--- src/rtl/spi_shift_engine_if.sv ---
`default_nettype none
// ============================================================================
// Module      : spi_shift_engine_if
// Description : Bundle of request, status and SPI-pin signals between the
//               register file / SPI header and the byte-wide shift engine.
//               master : register-file and device side
//                        (drives requests and MISO, observes pins and status)
//               slave  : the shift engine itself
//               Signals: START, READ, TXDATA[7:0], SLOW, CS_REQ, MISO (to engine)
//                        SCK, MOSI, CS, BUSY, DONE, RXDATA[7:0], OVERRUN (from engine)
// Revision    : 1.0  initial release
// ============================================================================
interface spi_shift_engine_if;
    logic       START;
    logic       READ;
    logic [7:0] TXDATA;
    logic       SLOW;
    logic       CS_REQ;
    logic       MISO;
    logic       SCK;
    logic       MOSI;
    logic       CS;
    logic       BUSY;
    logic       DONE;
    logic [7:0] RXDATA;
    logic       OVERRUN;

    modport master (
        output START, READ, TXDATA, SLOW, CS_REQ, MISO,
        input  SCK, MOSI, CS, BUSY, DONE, RXDATA, OVERRUN
    );

    modport slave (
        input  START, READ, TXDATA, SLOW, CS_REQ, MISO,
        output SCK, MOSI, CS, BUSY, DONE, RXDATA, OVERRUN
    );
endinterface
`default_nettype wire

--- src/rtl/spi_shift_engine.sv ---
`default_nettype none
// ============================================================================
// Module      : spi_shift_engine
// Description : Full-duplex, mode-0, MSB-first byte SPI master. One transfer
//               request at a time; programmable SCK half-period selected per
//               transfer (FAST_DIV / SLOW_DIV). All outputs registered.
// Ports       : CLKOSC - sole clock, rising edge
//               RST    - synchronous, active-low reset
//               bus    - spi_shift_engine_if.slave (request, status, SPI pins)
// Parameters  : FAST_DIV - SCK half-period in clocks when SLOW=0 (1..255)
//               SLOW_DIV - SCK half-period in clocks when SLOW=1 (1..255)
// Revision    : 1.0  initial release
// ============================================================================
module spi_shift_engine #(
    parameter int FAST_DIV = 2,
    parameter int SLOW_DIV = 100
) (
    input  logic                  CLKOSC,
    input  logic                  RST,
    spi_shift_engine_if.slave     bus
);

    localparam logic [7:0] c_FAST_DIV = 8'(FAST_DIV);
    localparam logic [7:0] c_SLOW_DIV = 8'(SLOW_DIV);

    localparam logic [1:0] c_IDLE = 2'd0;
    localparam logic [1:0] c_LOW  = 2'd1;
    localparam logic [1:0] c_HIGH = 2'd2;
    localparam logic [1:0] c_TAIL = 2'd3;

    logic [1:0] state_q,  state_d;
    logic [7:0] phase_q,  phase_d;
    logic [2:0] bit_q,    bit_d;
    logic [7:0] shift_q,  shift_d;
    logic [7:0] div_q,    div_d;
    logic [7:0] rx_q,     rx_d;
    logic       ovr_q,    ovr_d;
    logic       done_d;
    logic       sck_d,    mosi_d,   cs_d,  busy_d;
    logic       sck_q,    mosi_q,   cs_q,  busy_q, done_q;

    // ------------------------------------------------------------------------
    // Next-state logic
    // ------------------------------------------------------------------------
    always_comb begin
        state_d = state_q;
        phase_d = phase_q;
        bit_d   = bit_q;
        shift_d = shift_q;
        div_d   = div_q;
        rx_d    = rx_q;
        ovr_d   = ovr_q;
        done_d  = 1'b0;

        case (state_q)
            c_IDLE: begin
                if (bus.START) begin
                    shift_d = bus.READ ? 8'hFF : bus.TXDATA;
                    div_d   = bus.SLOW ? c_SLOW_DIV : c_FAST_DIV;
                    phase_d = div_d - 8'd1;
                    bit_d   = 3'd7;
                    ovr_d   = 1'b0;
                    state_d = c_LOW;
                end
            end
            c_LOW: begin
                if (phase_q == 8'd0) begin
                    phase_d = div_q - 8'd1;
                    state_d = c_HIGH;
                end else begin
                    phase_d = phase_q - 8'd1;
                end
            end
            c_HIGH: begin
                if (phase_q == 8'd0) begin
                    // Edge that drops SCK: the slave still holds the bit here.
                    shift_d = {shift_q[6:0], bus.MISO};
                    phase_d = div_q - 8'd1;
                    if (bit_q == 3'd0) begin
                        state_d = c_TAIL;
                    end else begin
                        bit_d   = bit_q - 3'd1;
                        state_d = c_LOW;
                    end
                end else begin
                    phase_d = phase_q - 8'd1;
                end
            end
            default: begin // c_TAIL
                if (phase_q == 8'd0) begin
                    rx_d    = shift_q;
                    done_d  = 1'b1;
                    state_d = c_IDLE;
                end else begin
                    phase_d = phase_q - 8'd1;
                end
            end
        endcase

        // A request arriving mid-transfer is dropped but remembered.
        if (bus.START && (state_q != c_IDLE)) begin
            ovr_d = 1'b1;
        end

        // Pin values are decoded from the upcoming state so they leave flops.
        sck_d  = (state_d == c_HIGH);
        // shift_q is frozen throughout LOW/HIGH of a bit, so MOSI cannot move
        // while SCK is high.
        mosi_d = ((state_d == c_LOW) || (state_d == c_HIGH)) ? shift_d[7] : 1'b1;
        // CS is frozen for the whole transfer and tracks CS_REQ only in IDLE.
        cs_d   = (state_q == c_IDLE) ? bus.CS_REQ : cs_q;
        busy_d = (state_d != c_IDLE);
    end

    // ------------------------------------------------------------------------
    // State registers
    // ------------------------------------------------------------------------
    always_ff @(posedge CLKOSC) begin
        if (!RST) begin
            state_q <= c_IDLE;
            phase_q <= 8'd0;
            bit_q   <= 3'd0;
            shift_q <= 8'hFF;
            div_q   <= c_FAST_DIV;
            rx_q    <= 8'hFF;
            ovr_q   <= 1'b0;
            done_q  <= 1'b0;
            sck_q   <= 1'b0;
            mosi_q  <= 1'b1;
            cs_q    <= 1'b1;
            busy_q  <= 1'b0;
        end else begin
            state_q <= state_d;
            phase_q <= phase_d;
            bit_q   <= bit_d;
            shift_q <= shift_d;
            div_q   <= div_d;
            rx_q    <= rx_d;
            ovr_q   <= ovr_d;
            done_q  <= done_d;
            sck_q   <= sck_d;
            mosi_q  <= mosi_d;
            cs_q    <= cs_d;
            busy_q  <= busy_d;
        end
    end

    assign bus.SCK     = sck_q;
    assign bus.MOSI    = mosi_q;
    assign bus.CS      = cs_q;
    assign bus.BUSY    = busy_q;
    assign bus.DONE    = done_q;
    assign bus.RXDATA  = rx_q;
    assign bus.OVERRUN = ovr_q;

endmodule
`default_nettype wire
--- src/flat_wrapper.sv ---
// flat-port wrapper written by rule: the top's interface ports become plain ports
module spi_shift_engine_flat 
#(
    parameter int FAST_DIV = 2,
    parameter int SLOW_DIV = 100
)
  (CLKOSC, RST, bus_START, bus_READ, bus_TXDATA, bus_SLOW, bus_CS_REQ, bus_MISO, bus_SCK, bus_MOSI, bus_CS, bus_BUSY, bus_DONE, bus_RXDATA, bus_OVERRUN);
  spi_shift_engine_if bus_i ();
  input  logic CLKOSC;
  input  logic RST;
  input wire logic [$bits(bus_i.START)-1:0] bus_START;
  input wire logic [$bits(bus_i.READ)-1:0] bus_READ;
  input wire logic [$bits(bus_i.TXDATA)-1:0] bus_TXDATA;
  input wire logic [$bits(bus_i.SLOW)-1:0] bus_SLOW;
  input wire logic [$bits(bus_i.CS_REQ)-1:0] bus_CS_REQ;
  input wire logic [$bits(bus_i.MISO)-1:0] bus_MISO;
  output wire logic [$bits(bus_i.SCK)-1:0] bus_SCK;
  output wire logic [$bits(bus_i.MOSI)-1:0] bus_MOSI;
  output wire logic [$bits(bus_i.CS)-1:0] bus_CS;
  output wire logic [$bits(bus_i.BUSY)-1:0] bus_BUSY;
  output wire logic [$bits(bus_i.DONE)-1:0] bus_DONE;
  output wire logic [$bits(bus_i.RXDATA)-1:0] bus_RXDATA;
  output wire logic [$bits(bus_i.OVERRUN)-1:0] bus_OVERRUN;
  assign bus_i.START = bus_START;
  assign bus_i.READ = bus_READ;
  assign bus_i.TXDATA = bus_TXDATA;
  assign bus_i.SLOW = bus_SLOW;
  assign bus_i.CS_REQ = bus_CS_REQ;
  assign bus_i.MISO = bus_MISO;
  assign bus_SCK = bus_i.SCK;
  assign bus_MOSI = bus_i.MOSI;
  assign bus_CS = bus_i.CS;
  assign bus_BUSY = bus_i.BUSY;
  assign bus_DONE = bus_i.DONE;
  assign bus_RXDATA = bus_i.RXDATA;
  assign bus_OVERRUN = bus_i.OVERRUN;
  spi_shift_engine #(.FAST_DIV(FAST_DIV), .SLOW_DIV(SLOW_DIV)) u_core (.CLKOSC(CLKOSC), .RST(RST), .bus(bus_i));
endmodule
--- config.mk ---
export PLATFORM = asap7
export DESIGN_NAME = spi_shift_engine_flat
export DESIGN_NICKNAME = d
export VERILOG_FILES = /design/src/rtl/spi_shift_engine_if.sv /design/src/rtl/spi_shift_engine.sv /design/src/flat_wrapper.sv
export SDC_FILE = /design/constraint.sdc
export NUM_CORES = 1
export LEC_CHECK = 0
export ABC_AREA = 1
export CORE_ASPECT_RATIO = 1.75
export CORE_MARGIN = 3
export CORE_UTILIZATION = 50
export CORNER = BC
export CTS_CLUSTER_SIZE = 28
export DETAILED_ROUTE_END_ITERATION = 16
export DONT_BUFFER_PORTS = 1
export GPL_TIMING_DRIVEN = 0
export PLACE_DENSITY = 0.68
export SLEW_MARGIN = 0
export SYNTH_ARGS = -nofsm -noshare
export SYNTH_HDL_FRONTEND = slang
export SYNTH_SLANG_ARGS = --single-unit
--- constraint.sdc ---
# times in ps, capacitances in fF
create_clock -name CLKOSC -period 410 [get_ports CLKOSC]
set_input_delay 61.5 -clock CLKOSC [delete_from_list [all_inputs] [get_ports CLKOSC]]
set_output_delay 61.5 -clock CLKOSC [all_outputs]
set_load 3 [all_outputs]
---- Yosys cells after proc, flatten, opt, wreduce, memory -nomap -nowiden ----
Index checks and enable logic that the tools add are counted.
cells by class
  $add $sub $neg .......................... 4
  equality and inequality tests ........... 8
  muxes and demuxes ....................... 23
  bitwise gates (word level) .............. 2
  reduce and logical (&&, ||, !) cells .... 20
operator list
  cell                 number
  $mux 8               6
  $pmux 8 s2           2
  $sub 8x1->8 const B  3
  $mux 2               5
  $reduce_and 2->1     5
  $reduce_bool 2->1    5
  $mux 3               3
  $logic_not 8->1      1
  $mux 7               1
  $pmux 2 s3           1
  $pmux 3 s2           1
  $eq 2x1->1 const B   2
  $eq 2x2->1 const B   2
  $mux 1               4
  $ne 2x2->1 const B   2
  $reduce_and 4->1     1
  $reduce_or 4->1      1
  $logic_not 3->1      1
  $ne 3x3->1 const B   1
  $reduce_and 3->1     1
  $reduce_or 3->1      1
  $sub 3x1->3 const B  1
  $logic_not 2->1      1
  $ne 2x1->1 const B   1
  other kinds (4)      5
storage, ports and cells
  bits in registers ....................... 43
  input port bits ......................... 15
  output and inout port bits .............. 14
  logic and storage cells ................. 70

---- Depth between registers and ports, before layout ----
Gate-level depths: netlist of the first run.
  depth after elaboration ................. 7
  depth in mapped cells ................... 8
  gate-level depth less buffers ........... 7

---- Worst setup path before layout of the first run ----
Ideal clock, no wire load.
  path type ............................... input-to-reg
  from .................................... in RST
  to ...................................... reg u_core.phase_q[6]
  setup time .............................. 14.9 ps
  arrival time ............................ 169.3 ps
  data required time ...................... 395.1 ps
  slack ................................... 225.8 ps
  cell stages on the path ................. 5
  path buffers ............................ 2
  path through ............................ BUFx3 INVx1 BUFx2 AO21x1 AOI21x1
RTL lines
  item                  RTL line                 source
  start, declared       flat_wrapper.sv:10       input logic RST;
  end signal, assigned  spi_shift_engine.sv:134  phase_q <= phase_d;
  end, declared         spi_shift_engine.sv:32   logic [7:0] phase_q, phase_d;

---- Worst setup path after layout of the first run ----
  from .................................... reg u_core.phase_q[2]
  to ...................................... reg u_core.phase_q[4]
between the ends
  word-level cells in the longest chain between the ends .. 3
  elaborated cells between the ends (all ways) .. 7
  classes of those cells .................. add/sub (1); eq/ne (1); mux (3); reduce/logical (2)
ends and longest elaborated chain
  item                                            RTL line                source
  $sub 8x1->8 or $logic_not 8->1 (tied branches)  n/a
  $mux 8 (tied with other cells)                  spi_shift_engine.sv:90  if (phase_q == 8'd0) begin
  $pmux 8 s2 or $reduce_and 2->1 (tied branches)  n/a
Several ways; a longest one is shown, not always the timed one. The select of a mux whose other input is x is not followed.
A chain may end at the register's enable or synchronous reset.

==> flow_summary.yaml, run 1 <==
status:
  status: "finished clean"
finish:
  area_delta_synth_final_pct: 9.65
  stdcell_count: 323
  final_common_cell: "DFFHQNx1"
  finalNetCount: 263
  nFillCells: 334
  design_area_um2: 34.0
  post-route-util_pct: 57.7
  drive_gt1_share_pct: 23.7
  antenna_cells: 0
  final_cell_mix: "37 x DFFHQNx1, 34 x INVx1, 32 x NOR2x1"
setup_path:
  critPathLaunchType: "register"
  crit_type: "reg -> reg"
  crit_chain: "NAND2x2, NOR2x1, NAND3x2, NAND2x2, BUFx4f, AO21x1, AOI21x1"
  cp_data_required_time_ps: 440
  cp_top_family: "simple AND/OR/NAND/NOR gates"
  slowest_delay_ps: 53
  critPathArrivalTime_ps: 229
  end_kind: "register"
  crit_fanout: 10
  crit_top_cell: "NAND2x2"
  r2r_slack_ps: 211
  cpMaxStageDelayCell: "DFFHQNx1"
  crit_buf_inv: 1
detailed_routing:
  firstDrtPassIters: 2
  drtAntennaViolNets: 0
  routed_wl_um: 563
  drc: 0
  avgRoutedWirePerCell_um: 1.74
  vias: 1836
  drt_iter0_markers: 52
  detail_route.vias_per_cell: 5.68
placed_design:
  pre_cts_slack_ps: 209
  place_area_um2: 33.1
  dp_hpwl_um: 457
  place_congestion: 0.497
  io_buffers: 0
  placed_cells: 315
power_and_ir_drop:
  p_comb_share_pct: 42.6
  seqPwrFrac_pct: 39.1
  power.internal_uw: 294
  power_frac_clock_pct: 18.3
  netSwitchingFraction_pct: 41.0
  p_leak_uw: 0.0189
  ir_worst_vdd_mv: 5.27
  power.switching_uw: 205
  p_per_area_mw_per_mm2: 14700
global_routing:
  grt_pass1_vias: 1868
  grt_max_degree: 12
  grt_usage_pct: 3.74
  grt-ovfl-total: 0
  grt_pass1_wl_um: 915
clocking:
  cts_hold_buf: 0
  cts_inserted_buffers: 5
  path_clk_slew_ps: 26
  post_cts_resized: 0
  clockBufferDepth: 2
  cts_tree: "built"
  cts_setup_buffers: 0
  cts.sinks: 37
  ctsHtreeMaxLevel: 2
  root_buffer: "BUFx2"
  clkLatencyLatePin_ps: 40
floorplanning:
  start_util_pct: 52.7
  num_rows: 37
  io_pins: 29
  die_w_um: 11.9
  fp.dieH_um: 16.4
  core_area_um2: 58.8
  die_area_um2: 196
sta:
  slew_viol_final: 0
  setup_violations: 0
  fin_setup_tns_ps: 0
  setup_ws_ps: 211
  finalHoldViolations: 0
  worst_slew_pin_slew_ps: 54.5
  max-slew-margin-rel_pct: 83.0
  min_period_ps: 199
  clock.fmax_ghz: 5.01
  fin_crit_sh_pct: 48.6
  rsz0062_at_grt: "false"
  clock_skew_ps: 3.40
synthesis:
  synth_cell_types: 29
  synth_comb_area_leader: "compound AO/OA/AOI/OAI gates"
  netlist_instances: 241
  synth_area_leader_cell: "DFFHQNx1"
  syn-cell-area_um2: 31.0
  yosysTopAreaCellShare_pct: 34.8
  synth-compound-area-share_pct: 27.5
  synthTopCellsByArea: "DFFHQNx1 35%, OAI21x1 11%, NOR2x1 9.0%, AOI21x1 6.0%, AO21x1 4.8%"
  seq_area_frac_synth_pct: 34.8
  synthSimpleGateAreaFrac_pct: 27.0
  ys_ff_latch: 37
  synth_xor_xnor_area_share_pct: 2.07
  syn-num-nets: 256
  syn_area_per_cell_um2: 0.128
  yosys_warnings: 1
  synthAdderAreaFrac_pct: 0
hold_path:
  min_path_type: "in -> reg"
job:
  cap_viol_max_count: 0
-- state kept, by name, summed over array words and instances, names as in the netlist --
| name | cells |
|---|---|
| u_core.bit_q | 3 |
| u_core.bus.DONE | 1 |
| u_core.bus.MOSI | 1 |
| u_core.bus.BUSY | 1 |
| u_core.div_q | 2 |
| u_core.bus.CS | 1 |
| u_core.bus.SCK | 1 |
| u_core.phase_q | 8 |
| u_core.shift_q | 8 |
| u_core.state_q | 2 |
| u_core.bus.OVERRUN | 1 |
| u_core.bus.RXDATA | 8 |
-- cells in the mapped netlist (all sizes together) --
cell,instances
NOR2,37
OR2,1
AOI211,2
NAND3,8
OA211,1
NAND2,19
XNOR2,3
AO21,25
AND2,5
OA21,5
XOR2,1
AOI21,16
NOR3,1
OAI21,29
BUF,9
OR4,1
AND4,2
AND3,2
DFFHQN,37
INV,37
-- worst paths after layout --
check                           cells after the start         startpoint                end
worst max register to register                      7  u_core.phase_q[2]  u_core.phase_q[4]
worst min-delay path                                2           bus_SLOW    u_core.div_q[1]
worst max-delay path                                7  u_core.phase_q[2]  u_core.phase_q[4]
worst min register to register                      1    u_core.div_q[1]    u_core.div_q[1]
-- layer usage --
| layer | track usage [%] | up-vias | wire [um] |
|---|---|---|---|
| M7 | 0 | - | 0 |
| M6 | 0 | 0 | 0 |
| M5 | 1.54 | 0 | 27 |
| M4 | 2.84 | 19 | 67 |
| M3 | 7.85 | 47 | 295 |
| M2 | 6.07 | 984 | 172 |
| M1 | - | 786 | - |
-- power by group through the flow --
stage | clock network (uW) | registers, uW | logic, uW
CTS | 92.3 | 195 | 214
global placement | 0 | 201 | 213
detailed placement | 0 | 201 | 214
floorplan | 0 | 199 | 198
global route | 96.2 | 197 | 224
finish | 91.4 | 195 | 212
-- stage by stage --
stage	power [uW]	hold slack (ps)
final	499	27.8
after global routing	516	25.9
after CTS	502	26.7
after detailed placement	415	35.2
after global placement	414	35.0
after floorplan	397	34.0
-- logic make-up after synthesis --
family                 count (synthesis)
AO/OA/AOI/OAI                         78
AND/OR/NAND/NOR                       76
buffers and inverters                 46
flip-flops                            37
XOR/XNOR                               4
-- final cells by class --
cell class	count	area [um^2]	share of cell area, %
sequential	37	10.8	31.8
buffer	9	0.948	2.79
multi-input combinational	158	17.5	51.7
clock buffer	8	0.831	2.45
inverter	37	1.69	4.98
tap	74	2.16	6.35
Note: power is estimated with default switching activity, not from simulation.
==> inputs of run 2 (changes only) <==
- ABC_AREA: 1 -> 0
- clock period: 410 -> 205 ps (I/O delays scaled with it)
==> run 2 against run 1 <==
First-iteration DRC count is 12% lower. Power is 93% higher. Highest routed layer unchanged. Cell area is 0.94% higher. Fmax hardly changed. Combinational power is 63% higher. Cell count is 1.2% lower. Die area is 1.9% lower. Setup slack worse by 210 ps. Utilization is 1.6 points higher. Sequential power is 81% higher. Hold slack worse by 23 ps. Global-route usage is 0.24 points higher. Critical endpoint is now u_core.bit_q[2].
==> flow_summary.yaml, run 2 <==
synthesis:
  syn-num-nets: 243
  synthTopCellsByArea: "DFFHQNx1 36%, AO21x1 5.8%, OR2x2 5.8%, NAND2x1 5.3%, AOI221x1 4.8%"
  yosysTopAreaCellShare_pct: 36.1
  ys_ff_latch: 37
  yosysMostFrequentCell: "DFFHQNx1"
  synth_cell_types: 34
  synth_area_leader_cell: "DFFHQNx1"
  ys.flop_type: "DFFHQNx1"
  synth-compound-area-share_pct: 25.6
  seq_area_frac_synth_pct: 36.1
  synth_xor_xnor_area_share_pct: 1.61
  netlist_instances: 228
  synth_commonest_cells: "37 x DFFHQNx1, 31 x INVx1, 20 x AO21x1, 20 x OR2x2, 18 x NAND2x1"
  syn_area_per_cell_um2: 0.131
  async_reset_ff_share_pct: 0
  yosys_warnings: 1
  synth_comb_area_leader: "simple AND/OR/NAND/NOR gates"
  syn-cell-area_um2: 29.9
  synthAdderAreaFrac_pct: 0
  synthSimpleGateAreaFrac_pct: 27.1
finish:
  final_common_cell: "DFFHQNx1"
  drive_gt1_share_pct: 32.7
  final_cell_mix: "35 x DFFHQNx1, 31 x INVx1, 20 x OR2x2, 20 x AO21x1, 18 x NAND2x1"
  nFillCells: 346
  area_delta_synth_final_pct: 14.6
  antenna_cells: 0
  finalNetCount: 259
  post-route-util_pct: 59.4
  seq_area_um2: 10.8
  multi_input_area_um2: 16.4
  stdcell_count: 319
  design_area_um2: 34.3
clocking:
  cts_inserted_buffers: 5
  clockBufferDepth: 2
  path_clk_slew_ps: 27
  cts_tree: "built"
  clkLatencyLatePin_ps: 39
  cts.sinks: 37
  root_buffer: "BUFx2"
  ctsHtreeMaxLevel: 2
setup_path:
  cpMaxStageDelayCell: "DFFHQNx1"
  crit_top_cell: "AND4x2"
  r2r_slack_ps: 5
  crit-reg2reg-launch: "u_core.phase_q[5]"
  crit_type: "reg -> reg"
  crit_chain: "AND4x2, AND4x2, BUFx6f, AND5x1, AOI211x1"
  crit_fanout: 10
  reg2regPathDepth: 5
  slowest_delay_ps: 58
  rr_endpoint: "u_core.bit_q[2]"
  critPathArrivalTime_ps: 235
  cp_data_required_time_ps: 241
  critPathLaunchType: "register"
  end_kind: "register"
  crit_buf_inv: 1
  endpoint: "u_core.bit_q[2]"
  startpoint: "u_core.phase_q[5]"
  cp_top_family: "simple AND/OR/NAND/NOR gates"
  crit_cells: 5
detailed_routing:
  wl_m4_um: 59
  firstDrtPassIters: 3
  drt_iter0_markers: 46
  detail_route.vias_per_cell: 6.35
  drc: 0
  drtAntennaViolNets: 0
  vias: 2026
  wl_m2_um: 190
  wl_m3_um: 340
  avgRoutedWirePerCell_um: 1.92
  routed_wl_um: 614
power_and_ir_drop:
  power_frac_clock_pct: 27.2
  ir_worst_vdd_mv: 12.1
  seqPwrFrac_pct: 36.7
  power.internal_uw: 643
  p_leak_uw: 0.0208
  p_total_uw: 960
  power.switching_uw: 317
  netSwitchingFraction_pct: 33.0
  p_per_area_mw_per_mm2: 28000
  p_comb_share_pct: 36.1
sta:
  worst_slew_pin_slew_ps: 61.3
  clock_skew_ps: 3.17
  fin_crit_sh_pct: 97.4
  rsz0062_at_grt: "false"
  min_period_ps: 200
  clock.fmax_ghz: 5.01
  max-slew-margin-rel_pct: 80.9
  setup_violations: 0
  slew_viol_final: 0
  finalHoldViolations: 0
floorplanning:
  io_pins: 29
  die_area_um2: 192
  start_util_pct: 51.8
  core_area_um2: 57.7
  fp.dieH_um: 16.2
  die_w_um: 11.8
  num_rows: 37
placed_design:
  place_area_um2: 32.1
  place_congestion: 0.502
  placed_cells: 302
  io_buffers: 0
  dp_hpwl_um: 477
global_routing:
  grt-ovfl-total: 0
  grt_pass1_vias: 1931
  grt_usage_pct: 3.98
  grt_max_degree: 13
  grt_pass1_wl_um: 973
hold_path:
  min_path_type: "in -> reg"
  min_path_cells: 2
job:
  cap_viol_max_count: 0
status:
  status: "finished clean"
## run 2: changes by cell type after synthesis, sizes merged, moves of 4 or more
| cell | before | now |
|---|---|---|
| NOR2 | 37 | 8 |
| OAI21 | 29 | 2 |
| OR2 | 1 | 20 |
| AOI21 | 16 | 5 |
| AO221 | 0 | 9 |
| AND4 | 2 | 10 |
| AOI221 | 0 | 7 |
| BUF | 9 | 16 |
| INV | 37 | 31 |
| AO21 | 25 | 20 |
| NAND3 | 8 | 3 |
| AND5 | 0 | 4 |
## run 2: kinds of logic after synthesis
kind of cell              count (synthesis)
and+or+nand+nor                          81
buffers and inverters                    47
xor gates and xnor gates                  3
DFF                                      37
AOI/OAI and AO/OA                        60
## run 2: area by class of cell
class                   count  area share, %
plain buffers              16           4.51
flip-flops and latches     37           31.6
well taps                  74           6.30
inverters                  31           3.96
repair buffers              9           2.17
multi-input cells         144           47.8
clock buffers               8           3.70
## run 2: worst min-delay path by stage
| stage | startpoint | endpoint | slack (ps) |
|---|---|---|---|
| finish | bus_START | u_core.bus.OVERRUN | 5 |
| global route | bus_START | u_core.bus.OVERRUN | 3 |
| CTS | bus_START | u_core.bus.OVERRUN | 3 |
| detailed placement | RST | u_core.bus.RXDATA[7] | 28 |
| global placement | RST | u_core.bus.RXDATA[7] | 28 |
| floorplan | RST | u_core.bus.RXDATA[7] | 26 |
## run 2: power by group through the flow
stage | clock network [uW] | logic [uW] | registers, uW
after floorplan | 0 | 297 | 361
after global placement | 0 | 325 | 364
after detailed placement | 0 | 325 | 365
after CTS | 263 | 328 | 354
after global routing | 272 | 363 | 355
final | 261 | 346 | 353
## run 2: through the flow
stage	TNS [ps]	hold slack, ps	worst slack, ps
CTS	0	3.30	0.274
finish	0	4.64	5.42
detailed placement	-3.88	27.5	-2.30
global placement	-4.36	27.6	-2.51
floorplan	0	26.5	17.4
global route	0	3.29	0.915
## run 2: worst register-to-register path: stages (launching register included)
cell and delay [ps]:
DFFHQNx1 58, AND4x2 42, AND4x2 34, BUFx6f 19, AND5x1 34, AOI211x1 10
## run 2: per-layer routing
metal	vias to the layer above	global-route usage, %	part of all wire (%)
M1	825	-	-
M2	1111	6.49	31
M3	68	8.89	55
M4	22	2.47	9.6
M5	0	1.41	3.6
M6	0	0	0
M7	-	0	0
## run 2: timing repair
item	CTS	global route
setup endpoints to repair	2	11
gates resized for setup	1	3
hold endpoints to repair	5	0
setup buffers	0	6
hold buffers	3	0
pin swaps	0	1
==> inputs of run 3 (changes only) <==
- MAX_ROUTING_LAYER: unset -> M5
==> run 3 against run 2 <==
Via count hardly changed. Fmax hardly changed. Clock skew is 0.11 ps higher. Largest cell class unchanged.
==> flow_summary.yaml, run 3 (same netlist as run 2, synthesis figures left out) <==
status:
  status: "finished clean"
detailed_routing:
  firstDrtPassIters: 3
  drtAntennaViolNets: 0
  routed_wl_um: 617
  vias: 2024
  drc: 0
  detail_route.vias_per_cell: 6.34
  avgRoutedWirePerCell_um: 1.93
  drt_iter0_markers: 57
clocking:
  path_clk_slew_ps: 27
  cts.sinks: 37
  clkLatencyLatePin_ps: 40
  cts_tree: "built"
  cts_inserted_buffers: 5
  ctsHtreeMaxLevel: 2
  clockBufferDepth: 2
  root_buffer: "BUFx2"
setup_path:
  crit_fanout: 10
  startpoint: "u_core.phase_q[5]"
  crit_top_cell: "AND4x2"
  cp_data_required_time_ps: 241
  slowest_delay_ps: 57
  crit_type: "reg -> reg"
  critPathArrivalTime_ps: 235
  critPathLaunchType: "register"
  cp_top_family: "simple AND/OR/NAND/NOR gates"
  end_kind: "register"
  cpMaxStageDelayCell: "DFFHQNx1"
  crit-reg2reg-launch: "u_core.phase_q[5]"
  crit_chain: "AND4x2, AND4x2, BUFx6f, AND5x1, AOI211x1"
  crit_buf_inv: 1
hold_path:
  hold_start: "bus_START"
  min_path_type: "in -> reg"
sta:
  setup_violations: 0
  worst_slew_pin_slew_ps: 61.7
  max-slew-margin-rel_pct: 80.7
  min_period_ps: 199
  fin_crit_sh_pct: 97.3
  clock_skew_ps: 3.28
  setup_ws_ps: 5.58
  clock.fmax_ghz: 5.01
  slew_viol_final: 0
  rsz0062_at_grt: "false"
  finalHoldViolations: 0
power_and_ir_drop:
  ir_worst_vdd_mv: 12.1
  p_per_area_mw_per_mm2: 28000
  p_total_uw: 961
  p_leak_uw: 0.0208
placed_design:
  place_congestion: 0.524
  placed_cells: 302
  io_buffers: 0
  dp_hpwl_um: 477
  pre_cts_slack_ps: -2.36
finish:
  area_delta_synth_final_pct: 14.6
  stdcell_count: 319
  finalNetCount: 259
  post-route-util_pct: 59.4
  drive_gt1_share_pct: 32.7
  final_common_cell: "DFFHQNx1"
  nFillCells: 346
  final_cell_mix: "35 x DFFHQNx1, 31 x INVx1, 20 x OR2x2, 20 x AO21x1, 18 x NAND2x1"
  antenna_cells: 0
  multi_input_area_um2: 16.4
  seq_area_um2: 10.8
global_routing:
  grt-ovfl-total: 0
  grt_pass1_vias: 1910
  grt_usage_pct: 5.18
  grt_max_degree: 13
  grt_pass1_wl_um: 976
floorplanning:
  io_pins: 29
  die_area_um2: 192
  die_w_um: 11.8
  fp.dieH_um: 16.2
  core_area_um2: 57.7
  start_util_pct: 51.8
  num_rows: 37
job:
  cap_viol_max_count: 0
run 3: cell counts in the layout (fill, tap and decap cells not counted):
No cell type changed its count.
run 3: where the power goes:
part           switching [uW]  internal [uW]
clock network            98.2            164
logic                     192            154
registers                27.0            326
total                     317            644
run 3: worst paths after layout:
kind	to	slack, ps	cells past startpoint
setup reg to reg	u_core.bit_q[2]	6	5
hold / removal	u_core.bus.OVERRUN	5	2
setup / recovery	u_core.bit_q[2]	6	5
hold reg to reg	u_core.bus.OVERRUN	44	1
run 3: layout make-up:
class / instances / area share [%]
Sequential cell: 37 / 31.6
Timing Repair Buffer: 9 / 2.17
Inverter: 31 / 3.96
Multi-Input combinational cell: 144 / 47.8
Clock buffer: 8 / 3.70
Buffer: 16 / 4.51
Tap cell: 74 / 6.30
run 3: timing repair:
| action | 4_1_cts | 5_1_grt |
|---|---|---|
| pin swaps | 0 | 1 |
| endpoints found under the setup margin | 2 | 11 |
| hold buffers | 3 | 0 |
| resized for setup | 1 | 3 |
| hold endpoints to repair | 5 | 0 |
| setup buffers | 0 | 6 |
run 3: per-layer routing:
layer,up-vias,global-route usage (%),wire (um)
M4,22,2.34,57
M5,0,1.26,19
M1,825,-,-
M3,68,8.98,347
M6,0,-,0
M7,-,-,0
M2,1109,6.60,193
run 3: through the flow:
stage	instance area [um^2]	TNS [ps]	hold WS, ps
after global placement	32.1	-4.48	27.6
after floorplan	29.9	0	26.5
final	34.3	0	4.57
after global routing	34.3	0	3.28
after CTS	33.6	0	3.29
after detailed placement	32.1	-4.00	27.5
